The PDK used here is IHP SG13G2 with a modified .lib file: the timing, capacitance and power values were changed, while the .lef, .gds and wire RC files are unchanged. All results below are for the modified .lib, and differ from what the original PDK gives.

### config.mk
export PLATFORM = ihp-sg13g2
export DESIGN_NAME = sqrt_prenorm_fsm
export DESIGN_NICKNAME = d
export VERILOG_FILES = /design/src/rtl/sqrt_prenorm_fsm.sv
export SDC_FILE = /design/constraint.sdc
export NUM_CORES = 1
export LEC_CHECK = 0
export ABC_AREA = 1
export BUFFER_PORTS_ARGS = -buffer_cell sg13g2_buf_2
export CAP_MARGIN = 20
export CORE_ASPECT_RATIO = 1.2
export CORE_MARGIN = 20
export CORE_UTILIZATION = 54
export CTS_CLUSTER_SIZE = 8
export DETAILED_ROUTE_END_ITERATION = 16
export LIB_FILES = /design/modified/sg13g2_stdcell_typ_1p20V_25C.lib
export PLACE_DENSITY = 0.82
export SLEW_MARGIN = 20
export SYNTH_ARGS = -nofsm -noshare
export SYNTH_HDL_FRONTEND = slang
export SYNTH_SLANG_ARGS = --single-unit
export TNS_END_PERCENT = 1
### constraint.sdc
create_clock -name clk -period 2.75 [get_ports clk]
set_input_delay 0.55 -clock clk [delete_from_list [all_inputs] [get_ports clk]]
set_output_delay 0.55 -clock clk [all_outputs]
set_load 0.005 [all_outputs]
### src/rtl/sqrt_prenorm_fsm.sv
// Operand front-end for the sqrt / inverse-sqrt unit: classify, normalize, split exponent parity, start the core.
// Define SQRT_PRENORM_DENORM_EN to normalize denormals in NORM; otherwise denormals flush to signed zero.
module sqrt_prenorm_fsm #(
  parameter int E_DW = 8,
  parameter int F_DW = 7
) (
  input  logic                     clk,
  input  logic                     rst,
  input  logic                     op_valid_i,
  output logic                     op_ready_o,
  input  logic [E_DW+F_DW:0]       op_i,
  input  logic                     do_inv_i,
  input  logic                     core_valid_i,
  output logic                     DoSqrt_o,
  output logic                     DoInvSqrt_o,
  output logic [F_DW+1:0]          m_o,
  output logic [E_DW:0]            exp_o,
  output logic                     spec_valid_o,
  output logic [E_DW+F_DW:0]       spec_res_o,
  output logic                     flag_nv_o,
  output logic                     flag_dz_o
);

  localparam int OP_W = 1 + E_DW + F_DW;
  // Unbiased exponent needs two extra bits to reach below the denormal floor.
  localparam int EW   = E_DW + 2;
  localparam int BIAS = (1 << (E_DW - 1)) - 1;

  typedef enum logic [2:0] {
    IDLE,
    DECODE,
`ifdef SQRT_PRENORM_DENORM_EN
    NORM,
`endif
    ISSUE,
    WAIT
  } state_t;

  state_t                 state_q, state_d;
  logic [OP_W-1:0]        op_q, op_d;
  logic                   inv_q, inv_d;
  logic [F_DW:0]          sig_q, sig_d;
  logic signed [EW-1:0]   e_q, e_d;

  logic                   sign_w;
  logic [E_DW-1:0]        exp_w;
  logic [F_DW-1:0]        frac_w;
  logic                   exp_all1, exp_zero, frac_zero;
  logic                   is_nan, is_inf, is_zero, is_neg_nz, is_special;
  logic [OP_W-1:0]        qnan;
  logic [OP_W-1:0]        spec_res_w;
  logic                   spec_nv_w, spec_dz_w;
  logic [E_DW:0]          k_w;

  assign sign_w    = op_q[OP_W-1];
  assign exp_w     = op_q[OP_W-2:F_DW];
  assign frac_w    = op_q[F_DW-1:0];
  assign exp_all1  = &exp_w;
  assign exp_zero  = ~|exp_w;
  assign frac_zero = ~|frac_w;
  assign is_nan    = exp_all1 & ~frac_zero;
  assign is_inf    = exp_all1 & frac_zero;
`ifdef SQRT_PRENORM_DENORM_EN
  assign is_zero   = exp_zero & frac_zero;
`else
  assign is_zero   = exp_zero;
`endif
  assign is_neg_nz  = sign_w & ~is_zero & ~is_nan;
  assign is_special = is_nan | is_inf | is_zero | is_neg_nz;
  assign qnan       = {1'b0, {E_DW{1'b1}}, 1'b1, {(F_DW-1){1'b0}}};

  // Special-result table; NaN input wins over the sign check so -NaN raises no flag.
  always_comb begin
    spec_res_w = '0;
    spec_nv_w  = 1'b0;
    spec_dz_w  = 1'b0;
    if (is_nan) begin
      spec_res_w = qnan;
    end else if (is_zero) begin
      if (inv_q) begin
        spec_res_w = {sign_w, {E_DW{1'b1}}, {F_DW{1'b0}}};
        spec_dz_w  = 1'b1;
      end else begin
        spec_res_w = {sign_w, {(OP_W-1){1'b0}}};
      end
    end else if (is_neg_nz) begin
      spec_res_w = qnan;
      spec_nv_w  = 1'b1;
    end else if (is_inf) begin
      spec_res_w = inv_q ? '0 : {1'b0, {E_DW{1'b1}}, {F_DW{1'b0}}};
    end
  end

  // k = e/2 for even e, (e+1)/2 for odd e: arithmetic half plus the parity bit.
  assign k_w = e_q[EW-1:1] + {{E_DW{1'b0}}, e_q[0]};

  always_comb begin
    state_d      = state_q;
    op_d         = op_q;
    inv_d        = inv_q;
    sig_d        = sig_q;
    e_d          = e_q;
    op_ready_o   = 1'b0;
    DoSqrt_o     = 1'b0;
    DoInvSqrt_o  = 1'b0;
    m_o          = '0;
    exp_o        = '0;
    spec_valid_o = 1'b0;
    spec_res_o   = '0;
    flag_nv_o    = 1'b0;
    flag_dz_o    = 1'b0;

    case (state_q)
      IDLE: begin
        op_ready_o = rst;
        if (op_valid_i) begin
          op_d    = op_i;
          inv_d   = do_inv_i;
          state_d = DECODE;
        end
      end
      DECODE: begin
        if (is_special) begin
          spec_valid_o = 1'b1;
          spec_res_o   = spec_res_w;
          flag_nv_o    = spec_nv_w;
          flag_dz_o    = spec_dz_w;
          state_d      = IDLE;
`ifdef SQRT_PRENORM_DENORM_EN
        end else if (exp_zero) begin
          sig_d   = {1'b0, frac_w};
          e_d     = EW'(1 - BIAS);
          state_d = NORM;
`endif
        end else begin
          sig_d   = {1'b1, frac_w};
          e_d     = {2'b00, exp_w} - EW'(BIAS);
          state_d = ISSUE;
        end
      end
`ifdef SQRT_PRENORM_DENORM_EN
      NORM: begin
        sig_d = sig_q << 1;
        e_d   = e_q - EW'(1);
        if (sig_q[F_DW-1]) begin
          state_d = ISSUE;
        end
      end
`endif
      ISSUE: begin
        DoSqrt_o    = ~inv_q;
        DoInvSqrt_o = inv_q;
        m_o         = e_q[0] ? {1'b0, sig_q} : {sig_q, 1'b0};
        exp_o       = inv_q ? -k_w : k_w;
        state_d     = WAIT;
      end
      WAIT: begin
        m_o   = e_q[0] ? {1'b0, sig_q} : {sig_q, 1'b0};
        exp_o = inv_q ? -k_w : k_w;
        if (core_valid_i) begin
          state_d = IDLE;
        end
      end
      default: begin
        state_d = IDLE;
      end
    endcase
  end

  always_ff @(posedge clk or negedge rst) begin
    if (!rst) begin
      state_q <= IDLE;
      op_q    <= '0;
      inv_q   <= 1'b0;
      sig_q   <= '0;
      e_q     <= '0;
    end else begin
      state_q <= state_d;
      op_q    <= op_d;
      inv_q   <= inv_d;
      sig_q   <= sig_d;
      e_q     <= e_d;
    end
  end

endmodule

### ihp-sg13g2_excerpts/config.mk
# From ihp-sg13g2/config.mk (excerpt)
# A value set with ?= is a default, which the design's own settings replace.
export DONT_USE_CELLS += \
sg13g2_lgcp_1 \
sg13g2_sighold \
sg13g2_slgcp_1 \
sg13g2_dfrbp_2
export CORE_MARGIN ?= 17.5
export PLACE_DENSITY ?= 0.65
export MIN_ROUTING_LAYER    ?= Metal2
export MAX_ROUTING_LAYER    ?= Metal5
### ihp-sg13g2_excerpts/tech.lef
# From ihp-sg13g2/lef/sg13g2_tech.lef (excerpt)
LAYER Metal1
  TYPE ROUTING ;
  DIRECTION HORIZONTAL ;
  PITCH 0.42 ;
  WIDTH 0.16 ;
END Metal1
LAYER Metal2
  TYPE ROUTING ;
  DIRECTION VERTICAL ;
  PITCH 0.48 ;
  WIDTH 0.20 ;
END Metal2
LAYER Metal3
  TYPE ROUTING ;
  DIRECTION HORIZONTAL ;
  PITCH 0.42 ;
  WIDTH 0.20 ;
END Metal3
LAYER Metal4
  TYPE ROUTING ;
  DIRECTION VERTICAL ;
  PITCH 0.48 ;
  WIDTH 0.20 ;
END Metal4
LAYER Metal5
  TYPE ROUTING ;
  DIRECTION HORIZONTAL ;
  PITCH 0.42 ;
  WIDTH 0.20 ;
END Metal5
# From ihp-sg13g2/lef/sg13g2_stdcell.lef (excerpt)
SITE CoreSite
  CLASS CORE ;
  SIZE 0.48 BY 3.78 ;
END CoreSite
### ihp-sg13g2_excerpts/setRC.tcl
# From ihp-sg13g2/setRC.tcl (excerpt)
# Resistance in kohm and capacitance in pF, per um of wire. Final timing uses extracted values instead.
set_layer_rc -layer Metal2 -resistance 2.53519E-03 -capacitance 1.69121E-04
set_layer_rc -layer Metal3 -resistance 1.54329E-03 -capacitance 1.82832E-04
set_layer_rc -layer Metal4 -resistance 6.31424E-04 -capacitance 1.66454E-04
set_layer_rc -layer Metal5 -resistance 6.84051E-04 -capacitance 8.57431E-05
set_wire_rc -signal -resistance 2.07259E-03 -capacitance 1.73072E-04
set_wire_rc -clock -resistance 2.48603E-03 -capacitance 1.44812E-04
### ihp-sg13g2_excerpts/modified/cells.lib
/* modified .lib: these are not the original PDK's values */
/* Excerpt of the modified library that the flow read. Cells: for some kinds of gate, the type with
   the most total area after synthesis. It also covers part of the worst setup path after layout.
   Delay tables are given for some arcs of that path, cut to the rows and columns near its slews and
   loads. Further tables are examples, with their first few index points only. Other cells,
   attributes and tables are omitted. */
/* /design/modified/sg13g2_stdcell_typ_1p20V_25C.lib (modified) */
library (sg13g2_stdcell_typ_1p20V_25C) {
  delay_model : table_lookup;
  capacitive_load_unit (1,pf);
  leakage_power_unit : "1pW";
  time_unit : "1ns";
  voltage_unit : "1V";
  input_threshold_pct_fall : 50;
  input_threshold_pct_rise : 50;
  nom_voltage : 1.2;
  output_threshold_pct_fall : 50;
  output_threshold_pct_rise : 50;
  slew_lower_threshold_pct_fall : 20;
  slew_lower_threshold_pct_rise : 20;
  slew_upper_threshold_pct_fall : 80;
  slew_upper_threshold_pct_rise : 80;
  power_lut_template (POWER_7x7ds1) {
    variable_1 : input_transition_time;
    variable_2 : total_output_net_capacitance;
  }
  lu_table_template (TIMING_DELAY_7x7ds1) {
    variable_1 : input_net_transition;
    variable_2 : total_output_net_capacitance;
  }
  power_lut_template (passive_POWER_7x1ds1) {
    variable_1 : input_transition_time;
  }
  cell (sg13g2_a21oi_1) {
    area : 9.072;
    cell_leakage_power : 119.056;
    pin (Y) {
      direction : "output";
      function : "!((A1*A2)+B1)";
      max_capacitance : 0.3;
      timing () {
        related_pin : "A1";
        timing_sense : negative_unate;
        timing_type : combinational;
        cell_rise (TIMING_DELAY_7x7ds1) {
          index_1 ("0.0186, 0.0966, 0.174");
          index_2 ("0.001, 0.0234, 0.039");
          values ( \
            "0.073649, 0.280564, 0.421916", \
            "0.114057, 0.331524, 0.473542", \
            "0.136176, 0.37437, 0.518194" \
          );
        }
      }
    }
    pin (A1) {
      direction : "input";
      capacitance : 0.00253169;
    }
    pin (A2) {
      direction : "input";
      capacitance : 0.00256157;
    }
    pin (B1) {
      direction : "input";
      capacitance : 0.00241776;
    }
  }
  cell (sg13g2_and3_1) {
    area : 12.7008;
    cell_leakage_power : 96.7969;
    pin (X) {
      direction : "output";
      function : "(A*B*C)";
      max_capacitance : 0.3;
      timing () {
        related_pin : "A";
        timing_sense : positive_unate;
        timing_type : combinational;
        cell_rise (TIMING_DELAY_7x7ds1) {
          index_1 ("0.0186, 0.0966, 0.174");
          index_2 ("0.001, 0.0234, 0.039");
          values ( \
            "0.106082, 0.195299, 0.247176", \
            "0.143606, 0.233425, 0.285641", \
            "0.170922, 0.262552, 0.314794" \
          );
        }
      }
    }
    pin (A) {
      direction : "input";
      capacitance : 0.00210465;
    }
    pin (B) {
      direction : "input";
      capacitance : 0.00208696;
    }
    pin (C) {
      direction : "input";
      capacitance : 0.00209366;
    }
  }
  cell (sg13g2_buf_1) {
    area : 7.2576;
    cell_leakage_power : 70.6029;
    pin (X) {
      direction : "output";
      function : "A";
      max_capacitance : 0.3;
    }
    pin (A) {
      direction : "input";
      capacitance : 0.00201442;
    }
  }
  cell (sg13g2_buf_2) {
    area : 9.072;
    pin (X) {
      direction : "output";
      function : "A";
      max_capacitance : 0.6;
      timing () {
        related_pin : "A";
        timing_sense : positive_unate;
        timing_type : combinational;
        cell_fall (TIMING_DELAY_7x7ds1) {
          index_1 ("0.0186, 0.0966");
          index_2 ("0.001, 0.0468, 0.078");
          values ( \
            "0.0702049, 0.140953, 0.181362", \
            "0.111928, 0.184171, 0.224678" \
          );
        }
      }
    }
    pin (A) {
      direction : "input";
      capacitance : 0.00233114;
    }
  }
  cell (sg13g2_dfrbpq_1) {
    area : 48.9888;
    cell_leakage_power : 280.784;
    pin (Q) {
      direction : "output";
      function : "IQ";
      max_capacitance : 0.3;
    }
    pin (CLK) {
      direction : "input";
      capacitance : 0.00315744;
      internal_power () {
        rise_power (passive_POWER_7x1ds1) {
          index_1 ("0.0186, 0.0966");
          values ( \
            "0.0151341, 0.0146049" \
          );
        }
      }
    }
    pin (D) {
      direction : "input";
      capacitance : 0.00161837;
    }
    pin (RESET_B) {
      direction : "input";
      capacitance : 0.00579879;
    }
    ff (IQ,IQN) {
      clear : "RESET_B'";
      clocked_on : "CLK";
      next_state : "D";
    }
  }
  cell (sg13g2_dfrbpq_2) {
    area : 50.8032;
    pin (Q) {
      direction : "output";
      function : "IQ";
      max_capacitance : 0.6;
      timing () {
        related_pin : "CLK";
        timing_sense : non_unate;
        timing_type : rising_edge;
        cell_rise (TIMING_DELAY_7x7ds1) {
          index_1 ("0.0186, 0.0966, 0.174");
          index_2 ("0.001, 0.0468, 0.078");
          values ( \
            "0.316535, 0.452173, 0.5345", \
            "0.387503, 0.523124, 0.605388", \
            "0.436051, 0.571642, 0.653828" \
          );
        }
      }
    }
    pin (CLK) {
      direction : "input";
      capacitance : 0.00316813;
    }
    pin (D) {
      direction : "input";
      capacitance : 0.00162254;
    }
    pin (RESET_B) {
      direction : "input";
      capacitance : 0.00584902;
    }
    ff (IQ,IQN) {
      clear : "RESET_B'";
      clocked_on : "CLK";
      next_state : "D";
    }
  }
  cell (sg13g2_inv_1) {
    area : 5.4432;
    cell_leakage_power : 35.9118;
    pin (Y) {
      direction : "output";
      function : "!(A)";
      max_capacitance : 0.3;
      timing () {
        related_pin : "A";
        timing_sense : negative_unate;
        timing_type : combinational;
        cell_rise (TIMING_DELAY_7x7ds1) {
          index_1 ("0.0186, 0.0966, 0.174");
          index_2 ("0.001, 0.0234");
          values ( \
            "0.0306414, 0.126496", \
            "0.0593518, 0.189795", \
            "0.0736944, 0.239935" \
          );
        }
      }
    }
    pin (A) {
      direction : "input";
      capacitance : 0.00217926;
    }
  }
  cell (sg13g2_mux2_1) {
    area : 18.144;
    cell_leakage_power : 145.34;
    pin (X) {
      direction : "output";
      function : "(!S*A0)+(S*A1)";
      max_capacitance : 0.3;
      timing () {
        related_pin : "A0";
        timing_sense : positive_unate;
        timing_type : combinational;
        cell_rise (TIMING_DELAY_7x7ds1) {
          index_1 ("0.0186, 0.0966");
          index_2 ("0.001, 0.0234, 0.039");
          values ( \
            "0.0793178, 0.150218, 0.194784", \
            "0.114972, 0.186207, 0.23087" \
          );
        }
      }
    }
    pin (A0) {
      direction : "input";
      capacitance : 0.00266933;
    }
    pin (A1) {
      direction : "input";
      capacitance : 0.00276923;
    }
    pin (S) {
      direction : "input";
      capacitance : 0.0048483;
    }
  }
  cell (sg13g2_nand2_1) {
    area : 7.2576;
    cell_leakage_power : 55.247;
    pin (Y) {
      direction : "output";
      function : "!(A*B)";
      max_capacitance : 0.3;
    }
    pin (A) {
      direction : "input";
      capacitance : 0.0024819;
    }
    pin (B) {
      direction : "input";
      capacitance : 0.00256118;
    }
  }
  cell (sg13g2_nand2_2) {
    area : 10.8864;
    pin (Y) {
      direction : "output";
      function : "!(A*B)";
      max_capacitance : 0.6;
      timing () {
        related_pin : "B";
        timing_sense : negative_unate;
        timing_type : combinational;
        cell_fall (TIMING_DELAY_7x7ds1) {
          index_1 ("0.0186, 0.0966, 0.174");
          index_2 ("0.001, 0.0468, 0.078");
          values ( \
            "0.0613778, 0.243729, 0.365409", \
            "0.104961, 0.31138, 0.434371", \
            "0.129429, 0.369116, 0.497679" \
          );
        }
      }
    }
    pin (A) {
      direction : "input";
      capacitance : 0.00480879;
    }
    pin (B) {
      direction : "input";
      capacitance : 0.00491329;
    }
  }
  cell (sg13g2_nand3_1) {
    area : 9.072;
    pin (Y) {
      direction : "output";
      function : "!(A*B*C)";
      max_capacitance : 0.3;
      timing () {
        related_pin : "A";
        timing_sense : negative_unate;
        timing_type : combinational;
        cell_fall (TIMING_DELAY_7x7ds1) {
          index_1 ("0.174, 0.3294");
          index_2 ("0.001, 0.0234, 0.039");
          values ( \
            "0.156709, 0.461762, 0.636426", \
            "0.197907, 0.569509, 0.761507" \
          );
        }
      }
    }
    pin (A) {
      direction : "input";
      capacitance : 0.0024766;
    }
    pin (B) {
      direction : "input";
      capacitance : 0.00258816;
    }
    pin (C) {
      direction : "input";
      capacitance : 0.00256209;
    }
  }
  cell (sg13g2_nor2_1) {
    area : 7.2576;
    cell_leakage_power : 90.3866;
    pin (Y) {
      direction : "output";
      function : "!(A+B)";
      max_capacitance : 0.3;
      internal_power () {
        related_pin : "B";
        rise_power (POWER_7x7ds1) {
          index_1 ("0.0186, 0.0966, 0.174");
          index_2 ("0.001, 0.0234, 0.039");
          values ( \
            "0.00285555, 0.00338965, 0.00339286", \
            "0.00274891, 0.00306585, 0.00311126", \
            "0.0029459, 0.00303757, 0.00306191" \
          );
        }
      }
    }
    pin (A) {
      direction : "input";
      capacitance : 0.00316231;
    }
    pin (B) {
      direction : "input";
      capacitance : 0.00303582;
    }
  }
  cell (sg13g2_nor4_2) {
    area : 21.7728;
    pin (Y) {
      direction : "output";
      function : "!(A+B+C+D)";
      max_capacitance : 0.6;
      timing () {
        related_pin : "D";
        timing_sense : negative_unate;
        timing_type : combinational;
        cell_rise (TIMING_DELAY_7x7ds1) {
          index_1 ("0.0186, 0.0966");
          index_2 ("0.001, 0.0468, 0.078");
          values ( \
            "0.0865496, 0.47248, 0.729229", \
            "0.120287, 0.508088, 0.765829" \
          );
        }
      }
    }
    pin (A) {
      direction : "input";
      capacitance : 0.00598924;
    }
    pin (B) {
      direction : "input";
      capacitance : 0.00594585;
    }
    pin (C) {
      direction : "input";
      capacitance : 0.00589894;
    }
    pin (D) {
      direction : "input";
      capacitance : 0.00575533;
    }
  }
  cell (sg13g2_o21ai_1) {
    area : 9.072;
    cell_leakage_power : 134.238;
    pin (Y) {
      direction : "output";
      function : "!((A1+A2)*B1)";
      max_capacitance : 0.3;
      timing () {
        related_pin : "A1";
        timing_sense : negative_unate;
        timing_type : combinational;
        cell_rise (TIMING_DELAY_7x7ds1) {
          index_1 ("0.0186, 0.0966");
          index_2 ("0.001, 0.0234");
          values ( \
            "0.0882308, 0.295188", \
            "0.12586, 0.337962" \
          );
        }
      }
      internal_power () {
        related_pin : "B1";
        rise_power (POWER_7x7ds1) {
          index_1 ("0.0186, 0.0966");
          index_2 ("0.001, 0.0234, 0.039");
          values ( \
            "0.0017434, 0.00227209, 0.00226424", \
            "0.00158552, 0.00202911, 0.00206923" \
          );
        }
      }
    }
    pin (A1) {
      direction : "input";
      capacitance : 0.00269724;
    }
    pin (A2) {
      direction : "input";
      capacitance : 0.00267248;
    }
    pin (B1) {
      direction : "input";
      capacitance : 0.0025677;
    }
  }
  cell (sg13g2_tielo) {
    area : 7.2576;
    cell_leakage_power : 47.4354;
    pin (L_LO) {
      direction : "output";
      function : "0";
    }
  }
  cell (sg13g2_xnor2_1) {
    area : 14.5152;
    cell_leakage_power : 163.604;
    pin (Y) {
      direction : "output";
      function : "!(A^B)";
      max_capacitance : 0.3;
      timing () {
        related_pin : "A";
        timing_sense : non_unate;
        timing_type : combinational;
        cell_rise (TIMING_DELAY_7x7ds1) {
          index_1 ("0.0186, 0.0966");
          index_2 ("0.001, 0.0234, 0.039");
          values ( \
            "0.0870338, 0.298264, 0.442155", \
            "0.1311, 0.349733, 0.494206" \
          );
        }
      }
    }
    pin (A) {
      direction : "input";
      capacitance : 0.00646506;
    }
    pin (B) {
      direction : "input";
      capacitance : 0.00585156;
    }
  }
}
# results with the modified .lib
==> Use of the excerpt's cells after synthesis <==
{ "synth_cells_by_type": {"columns": ["cell_type", "count", "total_area_um2"], "rows": [
  ["dfrbpq_1", 36, 1763.6],
  ["o21ai_1", 40, 362.9],
  ["nor2_1", 30, 217.7],
  ["nand2_1", 28, 203.2],
  ["inv_1", 35, 190.5],
  ["buf_1", 20, 145.2],
  ["a21oi_1", 14, 127.0],
  ["mux2_1", 6, 108.9],
  ["and3_1", 6, 76.2],
  ["nand3_1", 8, 72.6],
  ["nand2_2", 5, 54.4],
  ["xnor2_1", 3, 43.5],
  ["nor4_2", 1, 21.8],
  ["buf_2", 1, 9.1],
  ["tielo", 1, 7.3],
  ["types not in the excerpt (12)", 33, 373.7],
  ["total", 267, 3777.5]
]} }

==> Cell delays on the worst setup path of the routed design <==
With extracted wires. A load is pins plus wire; the timer also models wire resistance, so a delay can differ from the table's value at that load.
{ "layout_path_start": {"kind": "flip-flop to output port", "launch_clk_at_ns": 0.2533} }
{ "layout_arcs": {"columns": ["cell_type", "pins", "edges", "wire_delay_in_ns", "in_slew_ns", "load_pF", "cell_delay_ns"], "rows": [
  ["dfrbpq_2", "CLK to Q", "rise to rise", 0.0000, 0.0462, 0.0095, 0.3667],
  ["nand2_2", "B to Y", "rise to fall", 0.0001, 0.0640, 0.0144, 0.1443],
  ["buf_1", "A to X", "fall to fall", 0.0001, 0.1084, 0.0069, 0.1189],
  ["nor4_2", "D to Y", "fall to rise", 0.0000, 0.0378, 0.0104, 0.1744],
  ["nand3_1", "A to Y", "rise to fall", 0.0002, 0.2068, 0.0044, 0.2145],
  ["buf_1", "A to X", "fall to fall", 0.0000, 0.1641, 0.0120, 0.1511],
  ["nor2_2", "B to Y", "fall to rise", 0.0001, 0.0565, 0.0174, 0.1332],
  ["nor2_2", "A to Y", "rise to fall", 0.0001, 0.1269, 0.0160, 0.1208],
  ["o21ai_1", "A1 to Y", "fall to rise", 0.0002, 0.0776, 0.0071, 0.1742],
  ["nand2_1", "A to Y", "rise to fall", 0.0000, 0.1490, 0.0038, 0.1417],
  ["nor2b_1", "B_N to Y", "fall to fall", 0.0000, 0.1047, 0.0034, 0.1394],
  ["buf_2", "A to X", "fall to fall", 0.0000, 0.0492, 0.0077, 0.0970]
]} }
{ "layout_path_end": {"arrival_time_ns": 2.2304, "t_required_ns": 2.2000, "slack_ns": -0.0304} }

# results with the modified .lib
==> flow_summary_export.csv <==
group,metric,value,unit
worst_setup_path,crit_arrival,2230,ps
cts,cts_sinks,36,
power,p_per_area,590,nW/µm²
power,vdd.ir_drop.worst,0.00417,V
sta,layout_setup_ws,-30.4,ps
cts,cts_root_buffer,"buf_4",
routing,drtAntennaViolNets,0,
routing,wl_metal2,4430,µm
power,p_leak,115,nW
floorplan,ios,61,
synth,yosysMostFrequentCell,"o21ai_1",
routing,dr.first_iter.drc_count,95,
final_layout,antenna_cells,0,
worst_setup_path,end_kind,"primary output",
placement,portBuffers,54,
global_route,grt_pass1_wl,11000,µm
cts,tritoncts,"built",
routing,wl_metal4,139,µm
sta,fin_crit_sh,101,%
global_route,antenna_found_initial,0,
sta,finalSetupTns,-30.4,ps
synth,synth_warnings,1,
sta,fmax,360,MHz
synth,ys_seq_area_share,46.7,%
outcome,status,"complete, but fails checks",
floorplan,die_x,116,µm
synth,synth.avg_cell_area,14.1,µm²
routing,routed_wl,7390,µm
synth,ys_ff_latch,36,
worst_setup_path,crit_path_start,"e_q[1]$_DFFE_PN0P_",
synth,ys.flop_type,"dfrbpq_1",
worst_setup_path,worstPathMaxFanout,4,
floorplan,core,6590,µm²
sta,drv_fanout,0,
run,max_cap_viol_count,0,
sta,hold_ws,525,ps
cts,clk_latency,260,ps
routing,drt_pass1_iterations,4,
sta,fin_crit,2780,ps
outcome,failed_checks,"negative setup slack",
placement,routabilityCongestion,0.519,
final_layout,fillers,338,
sta,finClkSkew,6.81,ps
routing,vias,1916,
final_layout,finalNonFillerCells,351,
cts,cts_buffers,9,
final_layout,drive_above_1_share,27.9,%
placement,dp_cells,326,
synth,yosys-top-cells-count,"o21ai_1 (40), dfrbpq_1 (36), inv_1 (35), nor2_1 (30), nand2_1 (28)",
routing,vias_per_cell,5.46,
floorplan,taps,0,
synth,netlist_instances,267,
sta,tightest_slew,506,ps
sta,rsz0062_at_grt,"yes",
placement,hpwlAfterDp,5790,µm
cts,htreeDepth,3,
synth,synth_area,3780,µm²
synth,synthTopCellsByArea,"dfrbpq_1 (47%), o21ai_1 (9.6%), nor2_1 (5.8%), nand2_1 (5.4%), inv_1 (5.0%)",
synth,synthDistinctLibCells,27,
worst_setup_path,critPathKind,"reg -> out",
global_route,grt_start_max_net_pins,9,
placement,placed_area,4260,µm²
floorplan,rows,23,
synth,synth_top_area_share,46.7,%
sta,slew_violations,0,
routing,drcViolationCount,0,
worst_setup_path,start_kind,"register",
final_layout,final_util,70.0,%
global_route,grt.total_usage,6.63,%
sta,hold_viol_final,0,
worst_setup_path,worstPathRequired,2200,ps
routing,wl_per_cell,21.1,µm
cts,clock_path_buffers,2,
floorplan,die_height,132,µm
final_layout,synthToLayoutAreaGrowth,22.1,%
cts,cts.clk_slew.worst_paths,50,ps
final_layout,nNetsFinal,370,
worst_setup_path,timing.rr.start,"op_q[14]$_DFFE_PN0P_",
worst_hold_path,hold_path.class,"in -> reg",
synth,synth_top_cell_by_area,"dfrbpq_1",
floorplan,die_area,15300,µm²
routing,metal3WireLength,2830,µm
power,p_total,2.72,mW
placement,pre_cts_ws,45.0,ps
worst_hold_path,hp-start,"op_i[3]",
sta,setup_viol,1,
sta,slew_headroom,79.8,%
final_layout,fin_area,4610,µm²
global_route,grt_overflow,0,
floorplan,initial_utilization,57.3,%
global_route,first_global_vias,1770,
per-layer routing:
metal   track usage (%)  part of all wire (%)  vias up
Metal5                0                     0        -
Metal2             18.7                    60      833
Metal4                0                   1.9        0
Metal1                -                     -     1051
Metal3             9.11                    38       32
worst max-delay path: stages (launching register included):
cell	delay [ps]
dfrbpq_2	370
nand2_2	140
buf_1	120
nor4_2	170
nand3_1	210
buf_1	150
nor2_2	130
nor2_2	120
o21ai_1	170
nand2_1	140
nor2b_1	140
buf_2	100
final cells by class:
cell class	instances	area, µm²	share of cell area, %
clock buffer	13	189	4.09
inverter	35	194	4.21
multi-input combinational	173	1670	36.3
sequential	36	1770	38.4
tie	6	43.5	0.944
timing repair buffer	88	740	16.1
cell usage in the layout, fill, tap and decap left out, types with 2 or more instances in the layout:
| cell | instances |
|---|---|
| inv_2 | 2 |
| a21oi_1 | 13 |
| nand2b_1 | 2 |
| nor3_1 | 11 |
| o21ai_1 | 40 |
| nor2b_1 | 2 |
| nand3b_1 | 2 |
| buf_2 | 56 |
| nand3_1 | 8 |
| dfrbpq_1 | 32 |
| tielo | 6 |
| dfrbpq_2 | 4 |
| nor2_1 | 24 |
| nand2_2 | 6 |
| buf_1 | 32 |
| and3_1 | 6 |
| nor3_2 | 4 |
| inv_1 | 33 |
| buf_4 | 13 |
| xnor2_1 | 3 |
| nor2_2 | 9 |
| nand2_1 | 27 |
| and2_1 | 2 |
| mux2_1 | 6 |
| nor4_2 | 2 |
sequential cells by signal, summed over array words and instances, names as in the netlist:
signal,flops
e_q,9
sig_q,8
state_q,2
inv_q,1
op_q,16
path summary, 6_finish.rpt:
path                                         to  slack, ps  cells past startpoint
min in group asynchronous    e_q[8]$_DFFE_PN0P_        620                      1
hold / removal              op_q[3]$_DFFE_PN0P_        520                      2
setup / recovery                       exp_o[7]        -30                     11
max in group asynchronous    e_q[5]$_DFFE_PN0P_       1410                      3
setup reg to reg           sig_q[1]$_DFFE_PN0P_        370                      9
hold reg to reg            op_q[15]$_DFFE_PN0P_        550                      1
timing repair:
item                       in CTS  in global routing
setup buffers                   9                  3
hold buffers                    0                  0
setup endpoints to repair      11                 14
resized for setup               8                 10
pin swaps                       6                  9
cells by family (layout without fill, tap and decap cells):
family / Yosys count / count (layout) / synth area share, %
AOI/OAI and AO/OA: 56 / 56 / 13.6
DFF: 36 / 36 / 46.7
and+or+nand+nor: 108 / 108 / 25.2
other: 1 / 6 / 0.192
buffers and inverters: 57 / 136 / 10.3
muxes: 6 / 6 / 2.88
xor gates and xnor gates: 3 / 3 / 1.15
report_power, final:
group	internal, mW	total (mW)	switching (mW)
sequential	1.44	1.54	0.100
combinational	0.402	0.896	0.494
clock	0.163	0.283	0.120
(Power assumes the default switching activity.)
